The PDK used here is ASAP7 with modified .lib files: the timing, capacitance and power values were changed, while the .lef, .gds and wire RC files are unchanged. All results below are for the modified .lib, and differ from what the original PDK gives.

## src/rtl/from_axis_pkg.sv

```systemverilog
// Shared types and entry layout for the AXIS-to-GEM TX FIFO read-port converter.
package from_axis_pkg;

    localparam int unsigned ENTRY_W  = 10;
    localparam int unsigned DATA_LSB = 0;
    localparam int unsigned LAST_BIT = 8;
    localparam int unsigned ERR_BIT  = 9;

    typedef enum logic [1:0] {
        ST_IDLE  = 2'd0,
        ST_SEND  = 2'd1,
        ST_FLUSH = 2'd2
    } rd_state_e;

endpackage

```

## src/rtl/fax_byte_fifo.sv

```systemverilog
// Single-clock DEPTH x ENTRY_W entry FIFO with an in-place "close frame" update
// of the most recently written entry.
module fax_byte_fifo
    import from_axis_pkg::*;
#(
    parameter int unsigned DEPTH = 256
) (
    input  logic                   clk,
    input  logic                   rst,
    input  logic                   push_i,
    input  logic [ENTRY_W-1:0]     wdata_i,
    input  logic                   set_last_i,
    input  logic                   set_err_i,
    input  logic                   pop_i,
    output logic [ENTRY_W-1:0]     rdata_o,
    output logic                   empty_o,
    output logic [$clog2(DEPTH):0] level_nxt_o
);

    localparam int unsigned AW = $clog2(DEPTH);
    localparam logic [AW:0] FULL_LVL = (AW+1)'(DEPTH);

    logic [ENTRY_W-1:0] mem_q [DEPTH];
    logic [AW-1:0]      wr_ptr_q, rd_ptr_q, prev_ptr;
    logic [AW:0]        level_q;
    logic               do_push, do_pop;

    assign empty_o  = (level_q == '0);
    assign do_push  = push_i && (level_q != FULL_LVL);
    assign do_pop   = pop_i && !empty_o;
    assign prev_ptr = wr_ptr_q - AW'(1);
    assign rdata_o  = mem_q[rd_ptr_q];

    always_comb begin
        level_nxt_o = level_q;
        case ({do_push, do_pop})
            2'b10:   level_nxt_o = level_q + (AW+1)'(1);
            2'b01:   level_nxt_o = level_q - (AW+1)'(1);
            default: level_nxt_o = level_q;
        endcase
    end

    // A discarded tlast beat closes the frame by patching the entry already stored.
    always_ff @(posedge clk) begin
        if (do_push) begin
            mem_q[wr_ptr_q] <= wdata_i;
        end else if (set_last_i) begin
            mem_q[prev_ptr][LAST_BIT] <= 1'b1;
            if (set_err_i) begin
                mem_q[prev_ptr][ERR_BIT] <= 1'b1;
            end
        end
    end

    always_ff @(posedge clk) begin
        if (rst) begin
            wr_ptr_q <= '0;
            rd_ptr_q <= '0;
            level_q  <= '0;
        end else begin
            if (do_push) wr_ptr_q <= wr_ptr_q + AW'(1);
            if (do_pop)  rd_ptr_q <= rd_ptr_q + AW'(1);
            level_q <= level_nxt_o;
        end
    end

endmodule

```

## src/rtl/from_axis_converter.sv

```systemverilog
// AXI-Stream slave feeding the GEM external TX FIFO read port, plus the TX status toggle handshake.
// Optional cut-through start and underflow flush: define FROM_AXIS_CUT_THROUGH_EN.
module from_axis_converter
    import from_axis_pkg::*;
#(
    parameter int unsigned DEPTH     = 256,
    parameter int unsigned CT_THRESH = 64
) (
    input  logic       clk,
    input  logic       rst,
    input  logic [7:0] s_axis_tdata,
    input  logic       s_axis_tkeep,
    input  logic       s_axis_tvalid,
    input  logic       s_axis_tlast,
    input  logic       s_axis_tuser,
    output logic       s_axis_tready,
    input  logic       tx_r_rd,
    output logic       tx_r_data_rdy,
    output logic       tx_r_valid,
    output logic [7:0] tx_r_data,
    output logic       tx_r_sop,
    output logic       tx_r_eop,
    output logic       tx_r_err,
    output logic       tx_r_underflow,
    output logic       tx_r_flushed,
    output logic       tx_r_control,
    input  logic       dma_tx_end_tog,
    input  logic [3:0] tx_r_status,
    output logic       dma_tx_status_tog,
    output logic [3:0] tx_status,
    output logic       tx_status_valid
);

    localparam int unsigned LW = $clog2(DEPTH) + 1;
    localparam logic [LW-1:0] FULL_LVL = LW'(DEPTH);

    if (DEPTH < 16 || (DEPTH & (DEPTH - 1)) != 0 || CT_THRESH >= DEPTH) begin : g_bad_cfg
        $error("from_axis_converter: DEPTH must be a power of 2 >= 16 and CT_THRESH < DEPTH");
    end

    logic               tready_q, tready_d;
    logic               open_q, open_d;
    logic               err_stk_q, err_stk_d;
    logic [LW-1:0]      frame_cnt_q, frame_cnt_d;
    logic               data_rdy_q, data_rdy_d;
    rd_state_e          state_q, state_d;

    logic               beat, wr_kept, merge_last, frame_end, err_acc;
    logic               pop, empty, is_last;
    logic [ENTRY_W-1:0] wdata, rdata;
    logic [LW-1:0]      level_nxt;

    logic               vld_d, sop_d, eop_d, err_d, uf_d, fl_d;
    logic [7:0]         data_d;

    logic               end_tog_q, status_valid_q, status_tog_q, end_edge;
    logic [3:0]         status_q;

    assign beat       = s_axis_tvalid && tready_q;
    assign wr_kept    = beat && s_axis_tkeep;
    assign merge_last = beat && !s_axis_tkeep && s_axis_tlast && open_q && !empty;
    assign frame_end  = (wr_kept && s_axis_tlast) || merge_last;
    assign err_acc    = err_stk_q || s_axis_tuser;
    assign wdata      = {err_acc && s_axis_tlast, s_axis_tlast, s_axis_tdata};
    assign is_last    = rdata[LAST_BIT];

    fax_byte_fifo #(.DEPTH(DEPTH)) u_fifo (
        .clk         (clk),
        .rst         (rst),
        .push_i      (wr_kept),
        .wdata_i     (wdata),
        .set_last_i  (merge_last),
        .set_err_i   (err_acc),
        .pop_i       (pop),
        .rdata_o     (rdata),
        .empty_o     (empty),
        .level_nxt_o (level_nxt)
    );

    always_comb begin
        tready_d  = (level_nxt != FULL_LVL);
        open_d    = open_q;
        err_stk_d = err_stk_q;
        if (frame_end)    open_d = 1'b0;
        else if (wr_kept) open_d = 1'b1;
        if (beat && s_axis_tlast)      err_stk_d = 1'b0;
        else if (beat && s_axis_tuser) err_stk_d = 1'b1;
    end

    always_comb begin
        state_d = state_q;
        pop     = 1'b0;
        vld_d   = 1'b0;
        data_d  = '0;
        sop_d   = 1'b0;
        eop_d   = 1'b0;
        err_d   = 1'b0;
        uf_d    = 1'b0;
        fl_d    = 1'b0;
        case (state_q)
            ST_IDLE: begin
                if (tx_r_rd && data_rdy_q && !empty) begin
                    pop    = 1'b1;
                    vld_d  = 1'b1;
                    data_d = rdata[DATA_LSB +: 8];
                    sop_d  = 1'b1;
                    eop_d  = is_last;
                    err_d  = is_last && rdata[ERR_BIT];
                    if (!is_last) state_d = ST_SEND;
                end
            end
            ST_SEND: begin
                if (tx_r_rd) begin
                    if (!empty) begin
                        pop    = 1'b1;
                        vld_d  = 1'b1;
                        data_d = rdata[DATA_LSB +: 8];
                        eop_d  = is_last;
                        err_d  = is_last && rdata[ERR_BIT];
                        if (is_last) state_d = ST_IDLE;
                    end
`ifdef FROM_AXIS_CUT_THROUGH_EN
                    else begin
                        vld_d   = 1'b1;
                        uf_d    = 1'b1;
                        state_d = ST_FLUSH;
                    end
`endif
                end
            end
            ST_FLUSH: begin
                if (!empty) begin
                    pop = 1'b1;
                    if (is_last) begin
                        fl_d    = 1'b1;
                        state_d = ST_IDLE;
                    end
                end
            end
            default: state_d = ST_IDLE;
        endcase
    end

    always_comb begin
        frame_cnt_d = frame_cnt_q;
        case ({frame_end, pop && is_last})
            2'b10:   frame_cnt_d = frame_cnt_q + LW'(1);
            2'b01:   frame_cnt_d = frame_cnt_q - LW'(1);
            default: frame_cnt_d = frame_cnt_q;
        endcase
        data_rdy_d = (frame_cnt_d != '0);
`ifdef FROM_AXIS_CUT_THROUGH_EN
        if (level_nxt >= LW'(CT_THRESH)) data_rdy_d = 1'b1;
`endif
    end

    always_ff @(posedge clk) begin
        if (rst) begin
            tready_q       <= 1'b1;
            open_q         <= 1'b0;
            err_stk_q      <= 1'b0;
            frame_cnt_q    <= '0;
            data_rdy_q     <= 1'b0;
            state_q        <= ST_IDLE;
            tx_r_valid     <= 1'b0;
            tx_r_data      <= '0;
            tx_r_sop       <= 1'b0;
            tx_r_eop       <= 1'b0;
            tx_r_err       <= 1'b0;
            tx_r_underflow <= 1'b0;
            tx_r_flushed   <= 1'b0;
        end else begin
            tready_q       <= tready_d;
            open_q         <= open_d;
            err_stk_q      <= err_stk_d;
            frame_cnt_q    <= frame_cnt_d;
            data_rdy_q     <= data_rdy_d;
            state_q        <= state_d;
            tx_r_valid     <= vld_d;
            tx_r_data      <= data_d;
            tx_r_sop       <= sop_d;
            tx_r_eop       <= eop_d;
            tx_r_err       <= err_d;
            tx_r_underflow <= uf_d;
            tx_r_flushed   <= fl_d;
        end
    end

    // Each captured status returns its toggle one cycle later, so back-to-back edges stay ordered.
    assign end_edge = dma_tx_end_tog ^ end_tog_q;

    always_ff @(posedge clk) begin
        if (rst) begin
            end_tog_q      <= 1'b0;
            status_q       <= '0;
            status_valid_q <= 1'b0;
            status_tog_q   <= 1'b0;
        end else begin
            end_tog_q      <= dma_tx_end_tog;
            status_valid_q <= end_edge;
            if (end_edge)       status_q     <= tx_r_status;
            if (status_valid_q) status_tog_q <= ~status_tog_q;
        end
    end

    assign s_axis_tready     = tready_q;
    assign tx_r_data_rdy     = data_rdy_q;
    assign tx_r_control      = 1'b0;
    assign tx_status         = status_q;
    assign tx_status_valid   = status_valid_q;
    assign dma_tx_status_tog = status_tog_q;

endmodule

```

## config.mk

```make
export PLATFORM = asap7
export DESIGN_NAME = from_axis_converter
export DESIGN_NICKNAME = d
export VERILOG_FILES = /design/src/rtl/from_axis_pkg.sv /design/src/rtl/fax_byte_fifo.sv /design/src/rtl/from_axis_converter.sv
export SDC_FILE = /design/constraint.sdc
export NUM_CORES = 2
export LEC_CHECK = 0
export BUFFER_PORTS_ARGS = -buffer_cell BUFx2_ASAP7_75t_R
export CORE_ASPECT_RATIO = 0.75
export CORE_UTILIZATION = 40
export CORNER = TC
export CTS_BUF_LIST = BUFx16f_ASAP7_75t_R
export DETAILED_ROUTE_END_ITERATION = 10
export PLACE_DENSITY = 0.69
export SYNTH_ARGS = -nofsm -noshare
export SYNTH_HDL_FRONTEND = slang
export SYNTH_SLANG_ARGS = --single-unit
export TC_NLDM_LIB_FILES = /design/modified/asap7sc7p5t_AO_RVT_TT_nldm_211120.lib /design/modified/asap7sc7p5t_INVBUF_RVT_TT_nldm_220122.lib /design/modified/asap7sc7p5t_OA_RVT_TT_nldm_211120.lib /design/modified/asap7sc7p5t_SIMPLE_RVT_TT_nldm_211120.lib /design/modified/asap7sc7p5t_SEQ_RVT_TT_nldm_220123.lib
```

## constraint.sdc

```tcl
# times in ps, capacitances in fF
create_clock -name clk -period 620 [get_ports clk]
set_clock_uncertainty 5 [all_clocks]
set_input_delay 62 -clock clk [delete_from_list [all_inputs] [get_ports clk]]
set_output_delay 62 -clock clk [all_outputs]
set_load 1 [all_outputs]
```

## asap7_excerpts/config.mk

```make
# Some lines of asap7/config.mk
# The design's config.mk overrides what is set with ?=.
export DONT_USE_CELLS          = *x1p*_ASAP7* *xp*_ASAP7*
export DONT_USE_CELLS          += SDF* ICG*
export PLACE_DENSITY ?= 0.60
export MIN_ROUTING_LAYER       ?= M2
export MIN_CLK_ROUTING_LAYER   ?= M4
export MAX_ROUTING_LAYER       ?= M7
```

## asap7_excerpts/tech.lef

```lef
# Some lines of asap7/lef/asap7_tech_1x_201209.lef
LAYER M1
  TYPE ROUTING ;
  DIRECTION VERTICAL ;
  PITCH 0.036 ;
  WIDTH 0.018 ;
END M1
LAYER M2
  TYPE ROUTING ;
  DIRECTION HORIZONTAL ;
  WIDTH 0.018 ;
  PITCH 0.045 0.036 ;
END M2
LAYER M3
  TYPE ROUTING ;
  DIRECTION VERTICAL ;
  PITCH 0.036 ;
  WIDTH 0.018 ;
END M3
LAYER M4
  TYPE ROUTING ;
  DIRECTION HORIZONTAL ;
  PITCH 0.048 ;
  WIDTH 0.024 ;
END M4
LAYER M5
  TYPE ROUTING ;
  DIRECTION VERTICAL ;
  PITCH 0.048 ;
  WIDTH 0.024 ;
END M5
LAYER M6
  TYPE ROUTING ;
  DIRECTION HORIZONTAL ;
  PITCH 0.064 ;
  WIDTH 0.032 ;
END M6
LAYER M7
  TYPE ROUTING ;
  DIRECTION VERTICAL ;
  PITCH 0.064 ;
  WIDTH 0.032 ;
  TYPE ROUTING ;
  DIRECTION VERTICAL ;
END M7
# Some lines of asap7/lef/asap7sc7p5t_28_R_1x_220121a.lef
SITE asap7sc7p5t
  CLASS CORE ;
  SIZE 0.054 BY 0.270 ;
END asap7sc7p5t
```

## asap7_excerpts/setRC.tcl

```tcl
# Some lines of asap7/setRC.tcl
# Resistance in kohm and capacitance in fF, per um of wire. Final timing uses extracted values instead.
set_layer_rc -layer M2 -resistance 4.62311E-02 -capacitance 1.84542E-01
set_layer_rc -layer M3 -resistance 3.63251E-02 -capacitance 1.53955E-01
set_layer_rc -layer M4 -resistance 2.03083E-02 -capacitance 1.89434E-01
set_layer_rc -layer M5 -resistance 1.93005E-02 -capacitance 1.71593E-01
set_layer_rc -layer M6 -resistance 1.18619E-02 -capacitance 1.76146E-01
set_layer_rc -layer M7 -resistance 1.25311E-02 -capacitance 1.47030E-01
set_wire_rc -signal -resistance 3.23151E-02 -capacitance 1.73323E-01
set_wire_rc -clock -resistance 5.13971E-02 -capacitance 1.44549E-01
```

## asap7_excerpts/modified/cells.lib

```liberty
/* modified .lib: these are not the original PDK's values */
/* An excerpt, not the whole library; the values are the modified ones that the flow read. It holds,
   for a selection of cell families, the type with the most total area after synthesis. It also
   covers part of the worst setup path after synthesis. Delay tables are given for some arcs of that
   path, cut to the rows and columns near its slews and loads. Where several tables fit an arc's
   edges, the slowest sets its delay; tables that set no delay on this path are left out. The other
   tables are samples, cut to their first index points. All files have the units and conditions of
   the first. Other cells, attributes and tables are omitted. */
/* /design/modified/asap7sc7p5t_AO_RVT_TT_nldm_211120.lib (modified) */
library (asap7sc7p5t_AO_RVT_TT_nldm_211120) {
  delay_model : table_lookup;
  capacitive_load_unit (1,ff);
  leakage_power_unit : "1pW";
  time_unit : "1ps";
  voltage_unit : "1V";
  nom_voltage : 0.7;
  lu_table_template (delay_template_7x7_x1) {
    variable_1 : input_net_transition;
    variable_2 : total_output_net_capacitance;
  }
  power_lut_template (power_template_7x7_x1) {
    variable_1 : input_transition_time;
    variable_2 : total_output_net_capacitance;
  }
  cell (AO21x1_ASAP7_75t_R) {
    area : 0.08748;
    leakage_power () {
      value : 173.506;
    }
    pin (Y) {
      direction : output;
      function : "(A1 * A2) + (B)";
      timing () {
        related_pin : "A1";
        timing_sense : positive_unate;
        timing_type : combinational;
        cell_rise (delay_template_7x7_x1) {
          index_1 ("10, 20, 40");
          index_2 ("0.72, 1.44");
          values ( \
            "18.844, 22.3105", \
            "21.0007, 24.4709", \
            "24.3681, 27.8976" \
          );
        }
      }
      internal_power () {
        related_pin : "B";
        when : "(!A1 * !A2)";
        rise_power (power_template_7x7_x1) {
          index_1 ("5, 10");
          index_2 ("0.72, 1.44");
          values ( \
            "0.050536, 0.052563", \
            "0.048456, 0.0503685" \
          );
        }
      }
    }
    pin (A1) {
      direction : input;
      capacitance : 0.583826;
      rise_capacitance : 0.583826;
      fall_capacitance : 0.574853;
    }
    pin (A2) {
      direction : input;
      capacitance : 0.598521;
      rise_capacitance : 0.598521;
      fall_capacitance : 0.59809;
    }
    pin (B) {
      direction : input;
      capacitance : 0.599274;
      rise_capacitance : 0.592735;
      fall_capacitance : 0.599274;
    }
  }
}
/* /design/modified/asap7sc7p5t_INVBUF_RVT_TT_nldm_220122.lib (modified) */
library (asap7sc7p5t_INVBUF_RVT_TT_nldm_211120) {
  lu_table_template (delay_template_7x7_x1) {
    variable_1 : input_net_transition;
    variable_2 : total_output_net_capacitance;
  }
  cell (BUFx2_ASAP7_75t_R) {
    area : 0.0729;
    leakage_power () {
      value : 323.33;
    }
    pin (Y) {
      direction : output;
      function : "A";
    }
    pin (A) {
      direction : input;
      capacitance : 0.438109;
      rise_capacitance : 0.438109;
      fall_capacitance : 0.438069;
    }
  }
  cell (BUFx6f_ASAP7_75t_R) {
    area : 0.1458;
    pin (Y) {
      direction : output;
      function : "A";
      timing () {
        related_pin : "A";
        timing_sense : positive_unate;
        timing_type : combinational;
        cell_rise (delay_template_7x7_x1) {
          index_1 ("5, 10, 20");
          index_2 ("2.88, 5.76");
          values ( \
            "9.25401, 10.7796", \
            "10.3445, 11.8669", \
            "12.4271, 13.9433" \
          );
        }
      }
    }
    pin (A) {
      direction : input;
      capacitance : 0.986353;
      rise_capacitance : 0.985386;
      fall_capacitance : 0.986353;
    }
  }
  cell (INVx1_ASAP7_75t_R) {
    area : 0.04374;
    leakage_power () {
      value : 78.7846;
    }
    pin (Y) {
      direction : output;
      function : "!A";
    }
    pin (A) {
      direction : input;
      capacitance : 0.657124;
      rise_capacitance : 0.657124;
      fall_capacitance : 0.656826;
    }
  }
  cell (INVx3_ASAP7_75t_R) {
    area : 0.0729;
    pin (Y) {
      direction : output;
      function : "!A";
      timing () {
        related_pin : "A";
        timing_sense : negative_unate;
        timing_type : combinational;
        cell_rise (delay_template_7x7_x1) {
          index_1 ("10, 20");
          index_2 ("1.44, 2.88, 5.76");
          values ( \
            "4.99195, 6.45508, 9.06392", \
            "6.62758, 8.57698, 11.6218" \
          );
        }
      }
    }
    pin (A) {
      direction : input;
      capacitance : 1.87287;
      rise_capacitance : 1.87168;
      fall_capacitance : 1.87287;
    }
  }
}
/* /design/modified/asap7sc7p5t_OA_RVT_TT_nldm_211120.lib (modified) */
library (asap7sc7p5t_OA_RVT_TT_nldm_211120) {
  lu_table_template (delay_template_7x7_x1) {
    variable_1 : input_net_transition;
    variable_2 : total_output_net_capacitance;
  }
  power_lut_template (power_template_7x7_x1) {
    variable_1 : input_transition_time;
    variable_2 : total_output_net_capacitance;
  }
  cell (OA21x2_ASAP7_75t_R) {
    area : 0.10206;
    leakage_power () {
      value : 343.196;
    }
    pin (Y) {
      direction : output;
      function : "(A1 * B) + (A2 * B)";
      timing () {
        related_pin : "A1";
        timing_sense : positive_unate;
        timing_type : combinational;
        cell_rise (delay_template_7x7_x1) {
          index_1 ("5, 10");
          index_2 ("1.44, 2.88");
          values ( \
            "15.5658, 18.2874", \
            "16.6882, 19.4079" \
          );
        }
      }
      internal_power () {
        related_pin : "B";
        when : "(!A1 * A2)";
        rise_power (power_template_7x7_x1) {
          index_1 ("5, 10, 20");
          index_2 ("1.44, 2.88, 5.76");
          values ( \
            "0.132157, 0.138543, 0.145023", \
            "0.129339, 0.135533, 0.142178", \
            "0.126155, 0.129023, 0.13624" \
          );
        }
      }
    }
    pin (A1) {
      direction : input;
      capacitance : 0.676714;
      rise_capacitance : 0.667517;
      fall_capacitance : 0.676714;
    }
    pin (A2) {
      direction : input;
      capacitance : 0.713567;
      rise_capacitance : 0.712387;
      fall_capacitance : 0.713567;
    }
    pin (B) {
      direction : input;
      capacitance : 0.698638;
      rise_capacitance : 0.698638;
      fall_capacitance : 0.689435;
    }
  }
}
/* /design/modified/asap7sc7p5t_SIMPLE_RVT_TT_nldm_211120.lib (modified) */
library (asap7sc7p5t_SIMPLE_RVT_TT_nldm_211120) {
  lu_table_template (delay_template_7x7_x1) {
    variable_1 : input_net_transition;
    variable_2 : total_output_net_capacitance;
  }
  cell (AND2x2_ASAP7_75t_R) {
    area : 0.08748;
    leakage_power () {
      value : 239.658;
    }
    pin (Y) {
      direction : output;
      function : "(A * B)";
    }
    pin (A) {
      direction : input;
      capacitance : 0.391494;
      rise_capacitance : 0.391494;
      fall_capacitance : 0.380783;
    }
    pin (B) {
      direction : input;
      capacitance : 0.426321;
      rise_capacitance : 0.42608;
      fall_capacitance : 0.426321;
    }
  }
  cell (AND4x2_ASAP7_75t_R) {
    area : 0.11664;
    pin (Y) {
      direction : output;
      function : "(A * B * C * D)";
      timing () {
        related_pin : "B";
        timing_sense : positive_unate;
        timing_type : combinational;
        cell_rise (delay_template_7x7_x1) {
          index_1 ("5, 10");
          index_2 ("2.88, 5.76");
          values ( \
            "23.7887, 28.4785", \
            "24.4499, 29.1462" \
          );
        }
      }
    }
    pin (A) {
      direction : input;
      capacitance : 0.481223;
      rise_capacitance : 0.480439;
      fall_capacitance : 0.481223;
    }
    pin (B) {
      direction : input;
      capacitance : 0.446436;
      rise_capacitance : 0.446436;
      fall_capacitance : 0.43758;
    }
    pin (C) {
      direction : input;
      capacitance : 0.444433;
      rise_capacitance : 0.444433;
      fall_capacitance : 0.434512;
    }
    pin (D) {
      direction : input;
      capacitance : 0.458311;
      rise_capacitance : 0.458311;
      fall_capacitance : 0.448034;
    }
  }
  cell (FAx1_ASAP7_75t_R) {
    area : 0.20412;
    leakage_power () {
      value : 241.895;
    }
    pin (CON) {
      direction : output;
      function : "(!A * !B) + (!A * !CI) + (!B * !CI)";
      timing () {
        related_pin : "CI";
        timing_sense : negative_unate;
        timing_type : combinational;
        when : "(A * !B)";
        cell_fall (delay_template_7x7_x1) {
          index_1 ("10, 20");
          index_2 ("0.72, 1.44");
          values ( \
            "13.0982, 16.6563", \
            "15.6748, 19.2553" \
          );
        }
      }
    }
    pin (SN) {
      direction : output;
      function : "(A * B * !CI) + (A * !B * CI) + (!A * B * CI) + (!A * !B * !CI)";
    }
    pin (A) {
      direction : input;
      capacitance : 2.0462;
      rise_capacitance : 2.04208;
      fall_capacitance : 2.0462;
    }
    pin (B) {
      direction : input;
      capacitance : 2.23632;
      rise_capacitance : 2.23536;
      fall_capacitance : 2.23632;
    }
    pin (CI) {
      direction : input;
      capacitance : 1.6738;
      rise_capacitance : 1.67138;
      fall_capacitance : 1.6738;
    }
  }
  cell (NAND2x1_ASAP7_75t_R) {
    area : 0.08748;
    leakage_power () {
      value : 115.869;
    }
    pin (Y) {
      direction : output;
      function : "(!A) + (!B)";
    }
    pin (A) {
      direction : input;
      capacitance : 1.109;
      rise_capacitance : 1.109;
      fall_capacitance : 1.06845;
    }
    pin (B) {
      direction : input;
      capacitance : 1.10917;
      rise_capacitance : 1.1075;
      fall_capacitance : 1.10917;
    }
  }
  cell (NAND2x2_ASAP7_75t_R) {
    area : 0.1458;
    pin (Y) {
      direction : output;
      function : "(!A) + (!B)";
      timing () {
        related_pin : "B";
        timing_sense : negative_unate;
        timing_type : combinational;
        cell_fall (delay_template_7x7_x1) {
          index_1 ("10, 20, 40");
          index_2 ("2.88, 5.76, 11.52");
          values ( \
            "10.0504, 14.0948, 22.042", \
            "12.7436, 17.166, 25.0374", \
            "16.3836, 22.4045, 31.6106" \
          );
        }
      }
    }
    pin (A) {
      direction : input;
      capacitance : 2.1527;
      rise_capacitance : 2.1527;
      fall_capacitance : 2.06924;
    }
    pin (B) {
      direction : input;
      capacitance : 2.28426;
      rise_capacitance : 2.28272;
      fall_capacitance : 2.28426;
    }
  }
  cell (NOR2x1_ASAP7_75t_R) {
    area : 0.08748;
    leakage_power () {
      value : 170.691;
    }
    pin (Y) {
      direction : output;
      function : "(!A * !B)";
      timing () {
        related_pin : "A";
        timing_sense : negative_unate;
        timing_type : combinational;
        cell_rise (delay_template_7x7_x1) {
          index_1 ("5, 10, 20");
          index_2 ("0.72, 1.44, 2.88");
          values ( \
            "8.45149, 11.0064, 16.0395", \
            "9.82071, 12.3957, 17.455", \
            "11.9946, 14.86, 19.9464" \
          );
        }
      }
    }
    pin (A) {
      direction : input;
      capacitance : 1.0314;
      rise_capacitance : 0.992655;
      fall_capacitance : 1.0314;
    }
    pin (B) {
      direction : input;
      capacitance : 1.0477;
      rise_capacitance : 1.0477;
      fall_capacitance : 1.04515;
    }
  }
  cell (OR2x2_ASAP7_75t_R) {
    area : 0.08748;
    leakage_power () {
      value : 237.294;
    }
    pin (Y) {
      direction : output;
      function : "(A) + (B)";
    }
    pin (A) {
      direction : input;
      capacitance : 0.613128;
      rise_capacitance : 0.599504;
      fall_capacitance : 0.613128;
    }
    pin (B) {
      direction : input;
      capacitance : 0.630124;
      rise_capacitance : 0.630124;
      fall_capacitance : 0.628666;
    }
  }
  cell (OR3x1_ASAP7_75t_R) {
    area : 0.08748;
    pin (Y) {
      direction : output;
      function : "(A) + (B) + (C)";
      timing () {
        related_pin : "C";
        timing_sense : positive_unate;
        timing_type : combinational;
        cell_fall (delay_template_7x7_x1) {
          index_1 ("5, 10, 20, 40");
          index_2 ("1.44, 2.88, 5.76");
          values ( \
            "35.9507, 42.7241, 54.4578", \
            "37.2447, 44.0279, 55.7272", \
            "39.6199, 46.3751, 58.1125", \
            "43.8645, 50.6664, 62.3708" \
          );
        }
      }
    }
    pin (A) {
      direction : input;
      capacitance : 0.715726;
      rise_capacitance : 0.715726;
      fall_capacitance : 0.713189;
    }
    pin (B) {
      direction : input;
      capacitance : 0.669205;
      rise_capacitance : 0.655509;
      fall_capacitance : 0.669205;
    }
    pin (C) {
      direction : input;
      capacitance : 0.669551;
      rise_capacitance : 0.654577;
      fall_capacitance : 0.669551;
    }
  }
  cell (TIELOx1_ASAP7_75t_R) {
    area : 0.04374;
    leakage_power () {
      value : 3.47674;
    }
    pin (L) {
      direction : output;
      function : "0";
    }
  }
  cell (XNOR2x2_ASAP7_75t_R) {
    area : 0.16038;
    leakage_power () {
      value : 359.536;
    }
    pin (Y) {
      direction : output;
      function : "(A * B) + (!A * !B)";
      timing () {
        related_pin : "A";
        timing_sense : positive_unate;
        timing_type : combinational;
        when : "B";
        cell_rise (delay_template_7x7_x1) {
          index_1 ("5, 10");
          index_2 ("1.44, 2.88, 5.76");
          values ( \
            "14.0768, 16.4524, 20.5322", \
            "14.819, 17.1943, 21.2749" \
          );
        }
      }
    }
    pin (A) {
      direction : input;
      capacitance : 1.18664;
      rise_capacitance : 1.18144;
      fall_capacitance : 1.18664;
    }
    pin (B) {
      direction : input;
      capacitance : 1.14722;
      rise_capacitance : 1.14722;
      fall_capacitance : 1.01964;
    }
  }
}
/* /design/modified/asap7sc7p5t_SEQ_RVT_TT_nldm_220123.lib (modified) */
library (asap7sc7p5t_SEQ_RVT_TT_nldm_220123) {
  lu_table_template (delay_template_7x7) {
    variable_1 : input_net_transition;
    variable_2 : total_output_net_capacitance;
  }
  power_lut_template (passive_power_template_7x1) {
    variable_1 : input_transition_time;
  }
  cell (DFFHQNx1_ASAP7_75t_R) {
    area : 0.2916;
    leakage_power () {
      value : 287.171;
    }
    pin (QN) {
      direction : output;
      function : "IQN";
      timing () {
        related_pin : "CLK";
        timing_sense : non_unate;
        timing_type : rising_edge;
        cell_rise (delay_template_7x7) {
          index_1 ("5, 10, 20");
          index_2 ("0.72, 1.44");
          values ( \
            "29.5379, 32.6079", \
            "30.6251, 33.6985", \
            "32.6778, 35.7521" \
          );
        }
      }
    }
    pin (CLK) {
      direction : input;
      capacitance : 0.417768;
      rise_capacitance : 0.417531;
      fall_capacitance : 0.417768;
      internal_power () {
        when : "(!D * !QN)";
        fall_power (passive_power_template_7x1) {
          index_1 ("5, 10, 20");
          values ( \
            "0.367256, 0.365059, 0.361284" \
          );
        }
      }
    }
    pin (D) {
      direction : input;
      capacitance : 0.491763;
      rise_capacitance : 0.491763;
      fall_capacitance : 0.489021;
    }
    ff (IQN,IQNN) {
      clocked_on : "CLK";
      next_state : "!D";
    }
  }
}
```

(results with the modified .lib)
== Word level (Yosys, flattened, before mapping) ==
Memories as Yosys holds them, arrays and structs flattened. A register that Yosys moved wholly into a read port is not among the register bits.
Index checks and enable logic that the tools add are counted.
Storage, ports and cells
  register bits: 60
  word-level logic and storage cells: 111
  memories kept: 1
  RAM bits: 2560
Memories
  u_fifo.mem_q: depth 256, width 10, read ports 1, clocked after memory_dff 1, write ports 1, RTL line fax_byte_fifo.sv:23  | logic [ENTRY_W-1:0] mem_q [DEPTH];
Cells by class
  mux-type cells: 40
  eq/ne operators: 11
  reductions and logical operators: 29
  add/subtract/negate cells: 7
  bitwise gates (word level): 4
Operators with widths (count)
  8-bit 2-to-1 mux: 6
  9-bit one-hot mux with 2 select lines: 2
  1-bit 2-to-1 mux: 19
  9-bit by 1-bit adder with 9-bit output, second input constant: 2
  9-bit != test, second input constant: 2
  9-bit by 1-bit subtractor with 9-bit output, second input constant: 2
  8-bit by 1-bit adder with 8-bit output, second input constant: 2
  1-bit logical AND: 16
  8-bit one-hot mux with 2 select lines: 1
  10-bit 2-to-1 mux: 1
  2-bit 2-to-1 mux: 5
  10-bit OR reduction: 1
  9-bit zero test: 1
  9-bit nonzero test: 1
  8-bit by 1-bit subtractor with 8-bit output, second input constant: 1
  2-bit by 1-bit == test with 1-bit output, second input constant: 3
  2-bit == test, second input constant: 3
  2-bit != test, second input constant: 3
  1-bit one-hot mux with 2 select lines: 3
  2-bit one-hot mux with 3 select lines: 1
  2-bit OR reduction: 3
  3-bit 2-to-1 mux: 1
  1-bit inverter: 3
  1-bit one-hot mux with 3 select lines: 1
  other kinds (6): 8

== Depth between registers and ports, before layout ==
  depth after elaboration: 10
  depth in mapped cells: 23
  depth with buffers taken out: 17

== By module ==
From an unflattened synthesis, not the netlist that was laid out.
Unflattened totals
  cells, all modules: 14437
  area total of the unflattened synthesis: 1852.724 sq um
By module, submodules not included
  fax_byte_fifo: area an instance 1828.288 sq um, cells each 14246, times used 1, seq. area each 756.119 sq um
  from_axis_converter: area an instance 24.436 sq um, cells each 191, times used 1, seq. area each 9.623 sq um

== Least setup slack after synthesis ==
Ideal clock, no wire load.
  kind: reg2reg
  start: reg (tool-made name)
  end: reg data_rdy_q, in the netlist tx_r_data_rdy
  buffers on the path: 7
  setup slack: 163.1 ps
  arrival: 439.4 ps
  stages on the path, launching flop included: 23
  cells stage by stage: DFFHQNx1 > BUFx6f > BUFx3 > BUFx4f > BUFx3 > BUFx3 > BUFx2 > OA211x2 > OA21x2 > OAI22x1 > AOI22x1 > AO21x1 > AND4x2 > NAND2x2 > INVx3 > FAx1 > BUFx2 > OR3x1 > OR4x1 > OAI21x1 > AND3x1 > OA21x2 > AO211x2
RTL lines
  to (signal assigned): RTL line from_axis_converter.sv:177  | data_rdy_q <= data_rdy_d;
  to (decl): RTL line from_axis_converter.sv:45  | logic data_rdy_q, data_rdy_d;

== Use of the excerpt's cells after synthesis ==
Cells by type
  DFFHQNx1: count 2626, total area 765.742 sq um
  AO21x1: count 2732, total area 238.995 sq um
  OA21x2: count 1518, total area 154.927 sq um
  NAND2x1: count 1696, total area 148.366 sq um
  BUFx2: count 1414, total area 103.081 sq um
  AND2x2: count 1151, total area 100.689 sq um
  NOR2x1: count 1131, total area 98.940 sq um
  OR2x2: count 319, total area 27.906 sq um
  OR3x1: count 278, total area 24.319 sq um
  INVx1: count 351, total area 15.353 sq um
  XNOR2x2: count 16, total area 2.566 sq um
  BUFx6f: count 3, total area 0.437 sq um
  FAx1: count 2, total area 0.408 sq um
  NAND2x2: count 2, total area 0.292 sq um
  INVx3: count 2, total area 0.146 sq um
  AND4x2: count 1, total area 0.117 sq um
  TIELOx1: count 1, total area 0.044 sq um
  types not in the excerpt (27): count 1651, total area 176.841 sq um
  all cells: count 14894, total area 1859.169 sq um

== Cell delays on the worst setup path before layout ==
Ideal clock, no wire load.
Start of the path
  kind: reg2reg
  clock arrival at the launching flip-flop: 0.0 ps
Arcs
  DFFHQNx1: arc CLK to QN, transitions rise to rise, input transition 0.0 ps, fanout 1, load capacitance 0.99 fF, arc delay 29.6 ps
  BUFx6f: arc A to Y, transitions rise to rise, input transition 12.9 ps, fanout 7, load capacitance 4.89 fF, arc delay 12.0 ps
  BUFx3: arc A to Y, transitions rise to rise, input transition 7.3 ps, fanout 10, load capacitance 6.40 fF, arc delay 14.9 ps
  BUFx4f: arc A to Y, transitions rise to rise, input transition 14.4 ps, fanout 10, load capacitance 6.19 fF, arc delay 14.7 ps
  BUFx3: arc A to Y, transitions rise to rise, input transition 11.1 ps, fanout 10, load capacitance 8.58 fF, arc delay 17.6 ps
  BUFx3: arc A to Y, transitions rise to rise, input transition 18.3 ps, fanout 10, load capacitance 7.07 fF, arc delay 17.8 ps
  BUFx2: arc A to Y, transitions rise to rise, input transition 15.6 ps, fanout 10, load capacitance 5.73 fF, arc delay 19.0 ps
  OA211x2: arc A2 to Y, transitions rise to rise, input transition 18.1 ps, fanout 1, load capacitance 0.67 fF, arc delay 20.1 ps
  OA21x2: arc A1 to Y, transitions rise to rise, input transition 8.2 ps, fanout 1, load capacitance 1.29 fF, arc delay 16.0 ps
  OAI22x1: arc A1 to Y, transitions rise to fall, input transition 8.6 ps, fanout 1, load capacitance 1.03 fF, arc delay 8.3 ps
  AOI22x1: arc B1 to Y, transitions fall to rise, input transition 11.5 ps, fanout 1, load capacitance 0.58 fF, arc delay 14.5 ps
  AO21x1: arc A1 to Y, transitions rise to rise, input transition 17.2 ps, fanout 1, load capacitance 0.45 fF, arc delay 19.1 ps
  AND4x2: arc B to Y, transitions rise to rise, input transition 9.3 ps, fanout 3, load capacitance 3.40 fF, arc delay 25.2 ps
  NAND2x2: arc B to Y, transitions rise to fall, input transition 15.7 ps, fanout 4, load capacitance 4.64 fF, arc delay 14.2 ps
  INVx3: arc A to Y, transitions fall to rise, input transition 18.5 ps, fanout 5, load capacitance 4.29 fF, arc delay 9.7 ps
  FAx1: arc CI to CON, transitions rise to fall, input transition 11.6 ps, fanout 1, load capacitance 0.44 fF, arc delay 12.1 ps
  BUFx2: arc A to Y, transitions fall to fall, input transition 18.0 ps, fanout 7, load capacitance 5.28 fF, arc delay 19.2 ps
  OR3x1: arc C to Y, transitions fall to fall, input transition 14.0 ps, fanout 3, load capacitance 1.82 fF, arc delay 40.0 ps
  OR4x1: arc D to Y, transitions fall to fall, input transition 22.0 ps, fanout 1, load capacitance 1.16 fF, arc delay 48.3 ps
  OAI21x1: arc A2 to Y, transitions fall to rise, input transition 19.7 ps, fanout 2, load capacitance 1.60 fF, arc delay 13.1 ps
  AND3x1: arc B to Y, transitions rise to rise, input transition 16.9 ps, fanout 1, load capacitance 0.71 fF, arc delay 15.6 ps
  OA21x2: arc A2 to Y, transitions rise to rise, input transition 7.8 ps, fanout 2, load capacitance 1.34 fF, arc delay 15.6 ps
  AO211x2: arc B to Y, transitions rise to rise, input transition 8.9 ps, fanout 1, load capacitance 0.49 fF, arc delay 22.8 ps
End of the path
  arrival: 439.4 ps
  data required time: 602.6 ps
  setup slack: 163.1 ps

(results with the modified .lib)
==> results.md <==
- Drt pass-1 iters: 6
- Crit path cell chain: INVx8 > BUFx6f > BUFx6f > BUFx3 > AO21x1 > AO21x1 > AO21x1 > OA211x2 > INVx1 > OA211x2 > OR3x1 > AND3x1 > AO21x1 > OR2x2 > OA211x2
- Worst hold endpoint: end_tog_q$_SDFF_PP0_
- Largest family of logic cells by synthesized area: compound AO/OA/AOI/OAI gates
- Clock Latency Late Sink: 77 ps
- ANT nets after route: 0
- Final Instance Area: 0.00188 mm2
- Synth area leader: DFFHQNx1
- Syn Area/Cell: about 0.12 um2
- Top cells by area, synth: DFFHQNx1 (41%), AO21x1 (13%), OA21x2 (8.3%)
- Sw frac: 0.375
- Post-synth top area share: 0.412
- Synth warn: 1
- Highest clock rate: about 1700 MHz
- Flop2flop setup slack: 15 ps
- CP required: 682 ps
- CP max stage cell: DFFHQNx3
- Final count of negative-setup-slack endpoints: 0
- Max Cap Viol: 0
- WL/cell: around 3.2 um
- Reg power frac: 0.442
- CP endpoint kind: flop
- Fin Setup TNS: 0 ps
- Core area: between 0.004 and 0.005 mm2
- Wl on M2: 19,600 um
- Ant. Diodes: 0
- Xor-xnor portion of the synthesized cell area: 0.00224
- Kind of critical path: reg2reg
- CP max stage delay: approximately 68 ps
- Fin. max-slew vios: about 130
- Final Hold Vio Count: 0
- Startpoint types: flop
- CTS buffer count: 154
- Vias: 130,000
- # DRC: 0
- Most frequent cell after synthesis: AO21x1
- Placer Congestion: between 0.5 and 0.6
- DR vias/cell: 8.76
- Adder-cell share of the synthesized area: 0.000290
- Max IR drop VDD: 2.11 mV
- Distinct cell type count after synthesis: 44
- Simple-gate portion of the synthesized area: 0.249
- Top FF cell, synth: DFFHQNx1
- Register bit count reported by yosys: 2,626
- WL M4: 6280 um
- Synthesized cell area: 0.00186 mm2
- Failing checks: slew limit
- Power density cells: 4090 mW/mm2
- Rel. slew slack: -0.143
- Switching pwr: 0.00288 W
- Tmin final: 605 ps
- Number of nets in the layout: 14,000
- # port buffers: 39
- Power share of the combinational group: 0.208
- Cell-internal power: 0.00480 W
- DRT iter0 DRCs: 2,976
- Most frequent CP cell: AO21x1
- First-pass GRT wire length: 67,400 um
- Status: finished with violations
- WP buf/inv: 5
- Delay-heaviest family, CP: compound AO/OA/AOI/OAI gates
- H-tree levels: 4
- Clock-pin slew on the worst setup and hold paths: around 11 ps
- Reg2Reg Depth: 15
- I/O Pins: 43
- Clock root buffer: BUFx16f
- Placed Area: 0.00181 mm2
- HPWL after DPL: 28,600 um
- Fin crit share: 0.976
- Leading cell types by count after synthesis: AO21x1 (2,732), DFFHQNx1 (2,626), NAND2x1 (1,696)
- CTS Buffer Depth: 4
- Hold_sp: dma_tx_end_tog
- TritonCTS Sinks: ~2,600
- M3 Routed Length: 20,400 um
- DRT Wirelength: 47,000 um
- Maximum number of pins on one net before global-route repair: ~190
- Crit-path max FO: 95
- DIE AREA: roughly 0.0049 mm2
- Gr usage total: 0.109
- CTS tree: done
- Compound-gate portion of the synthesized area: 0.271
- Die height: 61.0 um
- Lkg Pwr: 3280 nW
- Area Growth Syn to Fin: 0.875%
- Share of post-route cells with drive strength above 1: 0.296
- Initial Utilization: 0.401
- Slew @ Worst Pin: 366 ps
- Synth Instances: 14,900
- Vias in the first global route: 108,000
- Clock power share: 0.350
- Post-synthesis sequential area ratio: 0.412
- Worst hold path cell count: 4
- Highest Signal Layer: M6
- Die Span X: 80.7 um
- HP Class: in2reg
- GRT Residual Overflow: 0
- Post-synth ARST share: 0
- Worst EP arrival: 667 ps
- Cell Rows: around 220
- Unrepaired setup endpoints after global routing: false
- Reg-to-reg endpoint: tx_r_data[4]$_SDFF_PP0_
## layout make-up
type	instances	area (um2)
fill	21600	2760
multi-input combinational	10500	971
sequential	2626	766
clock buffer	164	52.6
timing repair buffer	396	40.0
tap	766	22.3
inverter	355	15.9
clock inverter	110	7.52
tie	3	0.131
## sequential cells by signal (all words and copies together) (netlist names), 4 cells and up, named ones only
register         cells
tx_r_data            8
tx_status            4
u_fifo.wr_ptr_q      8
u_fifo.level_q       9
frame_cnt_q          9
u_fifo.rd_ptr_q      8
u_fifo.mem_q      2560
## per-layer routing
metal | up-vias | global-route usage
M2 | 73400 | 0.292
M3 | 8495 | 0.197
M1 | 48000 | -
M6 | 0 | 0
M5 | 8 | 0.0116
M7 | - | 0
M4 | 499 | 0.0337
## cell families (layout without fill, tap and decap cells)
family,after synthesis,count (layout)
buffers and inverters,1807,1025
flip-flops,2626,2626
AO/OA/AOI/OAI,5161,5161
other,1,3
XOR/XNOR,26,26
adder cells (fa/ha/maj),3,3
AND/OR/NAND/NOR,5270,5270
## timing repair
action                                  CTS  global route
hold buffers                             13             0
setup buffers                             0             4
resized for setup                         0             0
hold endpoints to repair                 11             0
endpoints found under the setup margin    0             1
## through the flow
| stage | hold slack [ps] | instances | utilization | setup slack, ps | power [W] |
|---|---|---|---|---|---|
| after floorplan | 30.2 | 14900 | - | 163 | 0.00476 |
| after global placement | 31.2 | 14600 | 0.391 | 29.5 | 0.00503 |
| after detailed placement | 31.5 | 14600 | 0.391 | 34.3 | 0.00503 |
| after CTS | 1.23 | 14900 | 0.405 | 31.4 | 0.00766 |
| after global routing | 17.2 | 14900 | 0.405 | 19.3 | 0.00788 |
| final | 23.9 | 14900 | 0.405 | 14.7 | 0.00768 |
## cell usage in the layout (no fill, tap or decap), types with 3 or more instances in the layout
cell / count
AND3x1: 636
BUFx3: 252
DFFHQNx3: 5
BUFx16f: 165
OA21x2: 1518
TIELOx1: 3
OR4x1: 24
OR2x2: 319
CKINVDCx5p33: 4
INVx3: 17
AO221x1: 20
AND4x1: 8
OA211x2: 530
OR5x1: 4
DFFHQNx1: 2620
INVx1: 409
INVx5: 6
BUFx2: 51
AO32x1: 5
AND5x1: 7
NOR2x1: 1131
OAI21x1: 159
OAI22x1: 4
INVx2: 19
NAND2x1: 1696
AO21x1: 2732
XOR2x2: 10
AOI21x1: 150
OR3x1: 278
XNOR2x2: 16
AOI211x1: 31
NAND3x1: 12
BUFx6f: 89
AND2x2: 1151
AO33x2: 5
INVx4: 7
## power by group through the flow
| stage | sequential [W] | combinational [W] | clock, W |
|---|---|---|---|
| final | 0.00339 | 0.00160 | 0.00269 |
| after global routing | 0.00339 | 0.00166 | 0.00283 |
| after CTS | 0.00340 | 0.00158 | 0.00269 |
| after detailed placement | 0.00346 | 0.00157 | 0 |
| after global placement | 0.00346 | 0.00157 | 0 |
| after floorplan | 0.00344 | 0.00133 | 0 |
## worst register-to-register path, delay by kind of cell, from the launching register on
kind,cells,stage delay [ps]
flip-flops,1,68
buffers and inverters,5,271
AND/OR/NAND/NOR,3,85
AO/OA/AOI/OAI,7,171
## how the worst max path moves through the flow
| stage | slack, ps | end | cells after the start | from |
|---|---|---|---|---|
| after floorplan | 163 | tx_r_data_rdy$_SDFF_PP0_ | 22 | flop |
| after global placement | 29 | tx_r_data_rdy$_SDFF_PP0_ | 16 | flop |
| after detailed placement | 34 | tx_r_data_rdy$_SDFF_PP0_ | 16 | flop |
| after CTS | 31 | tx_r_data_rdy$_SDFF_PP0_ | 17 | flop |
| after global routing | 19 | tx_r_data_rdy$_SDFF_PP0_ | 20 | flop |
| final | 15 | tx_r_data[4]$_SDFF_PP0_ | 15 | flop |
(Power assumes the default switching activity.)
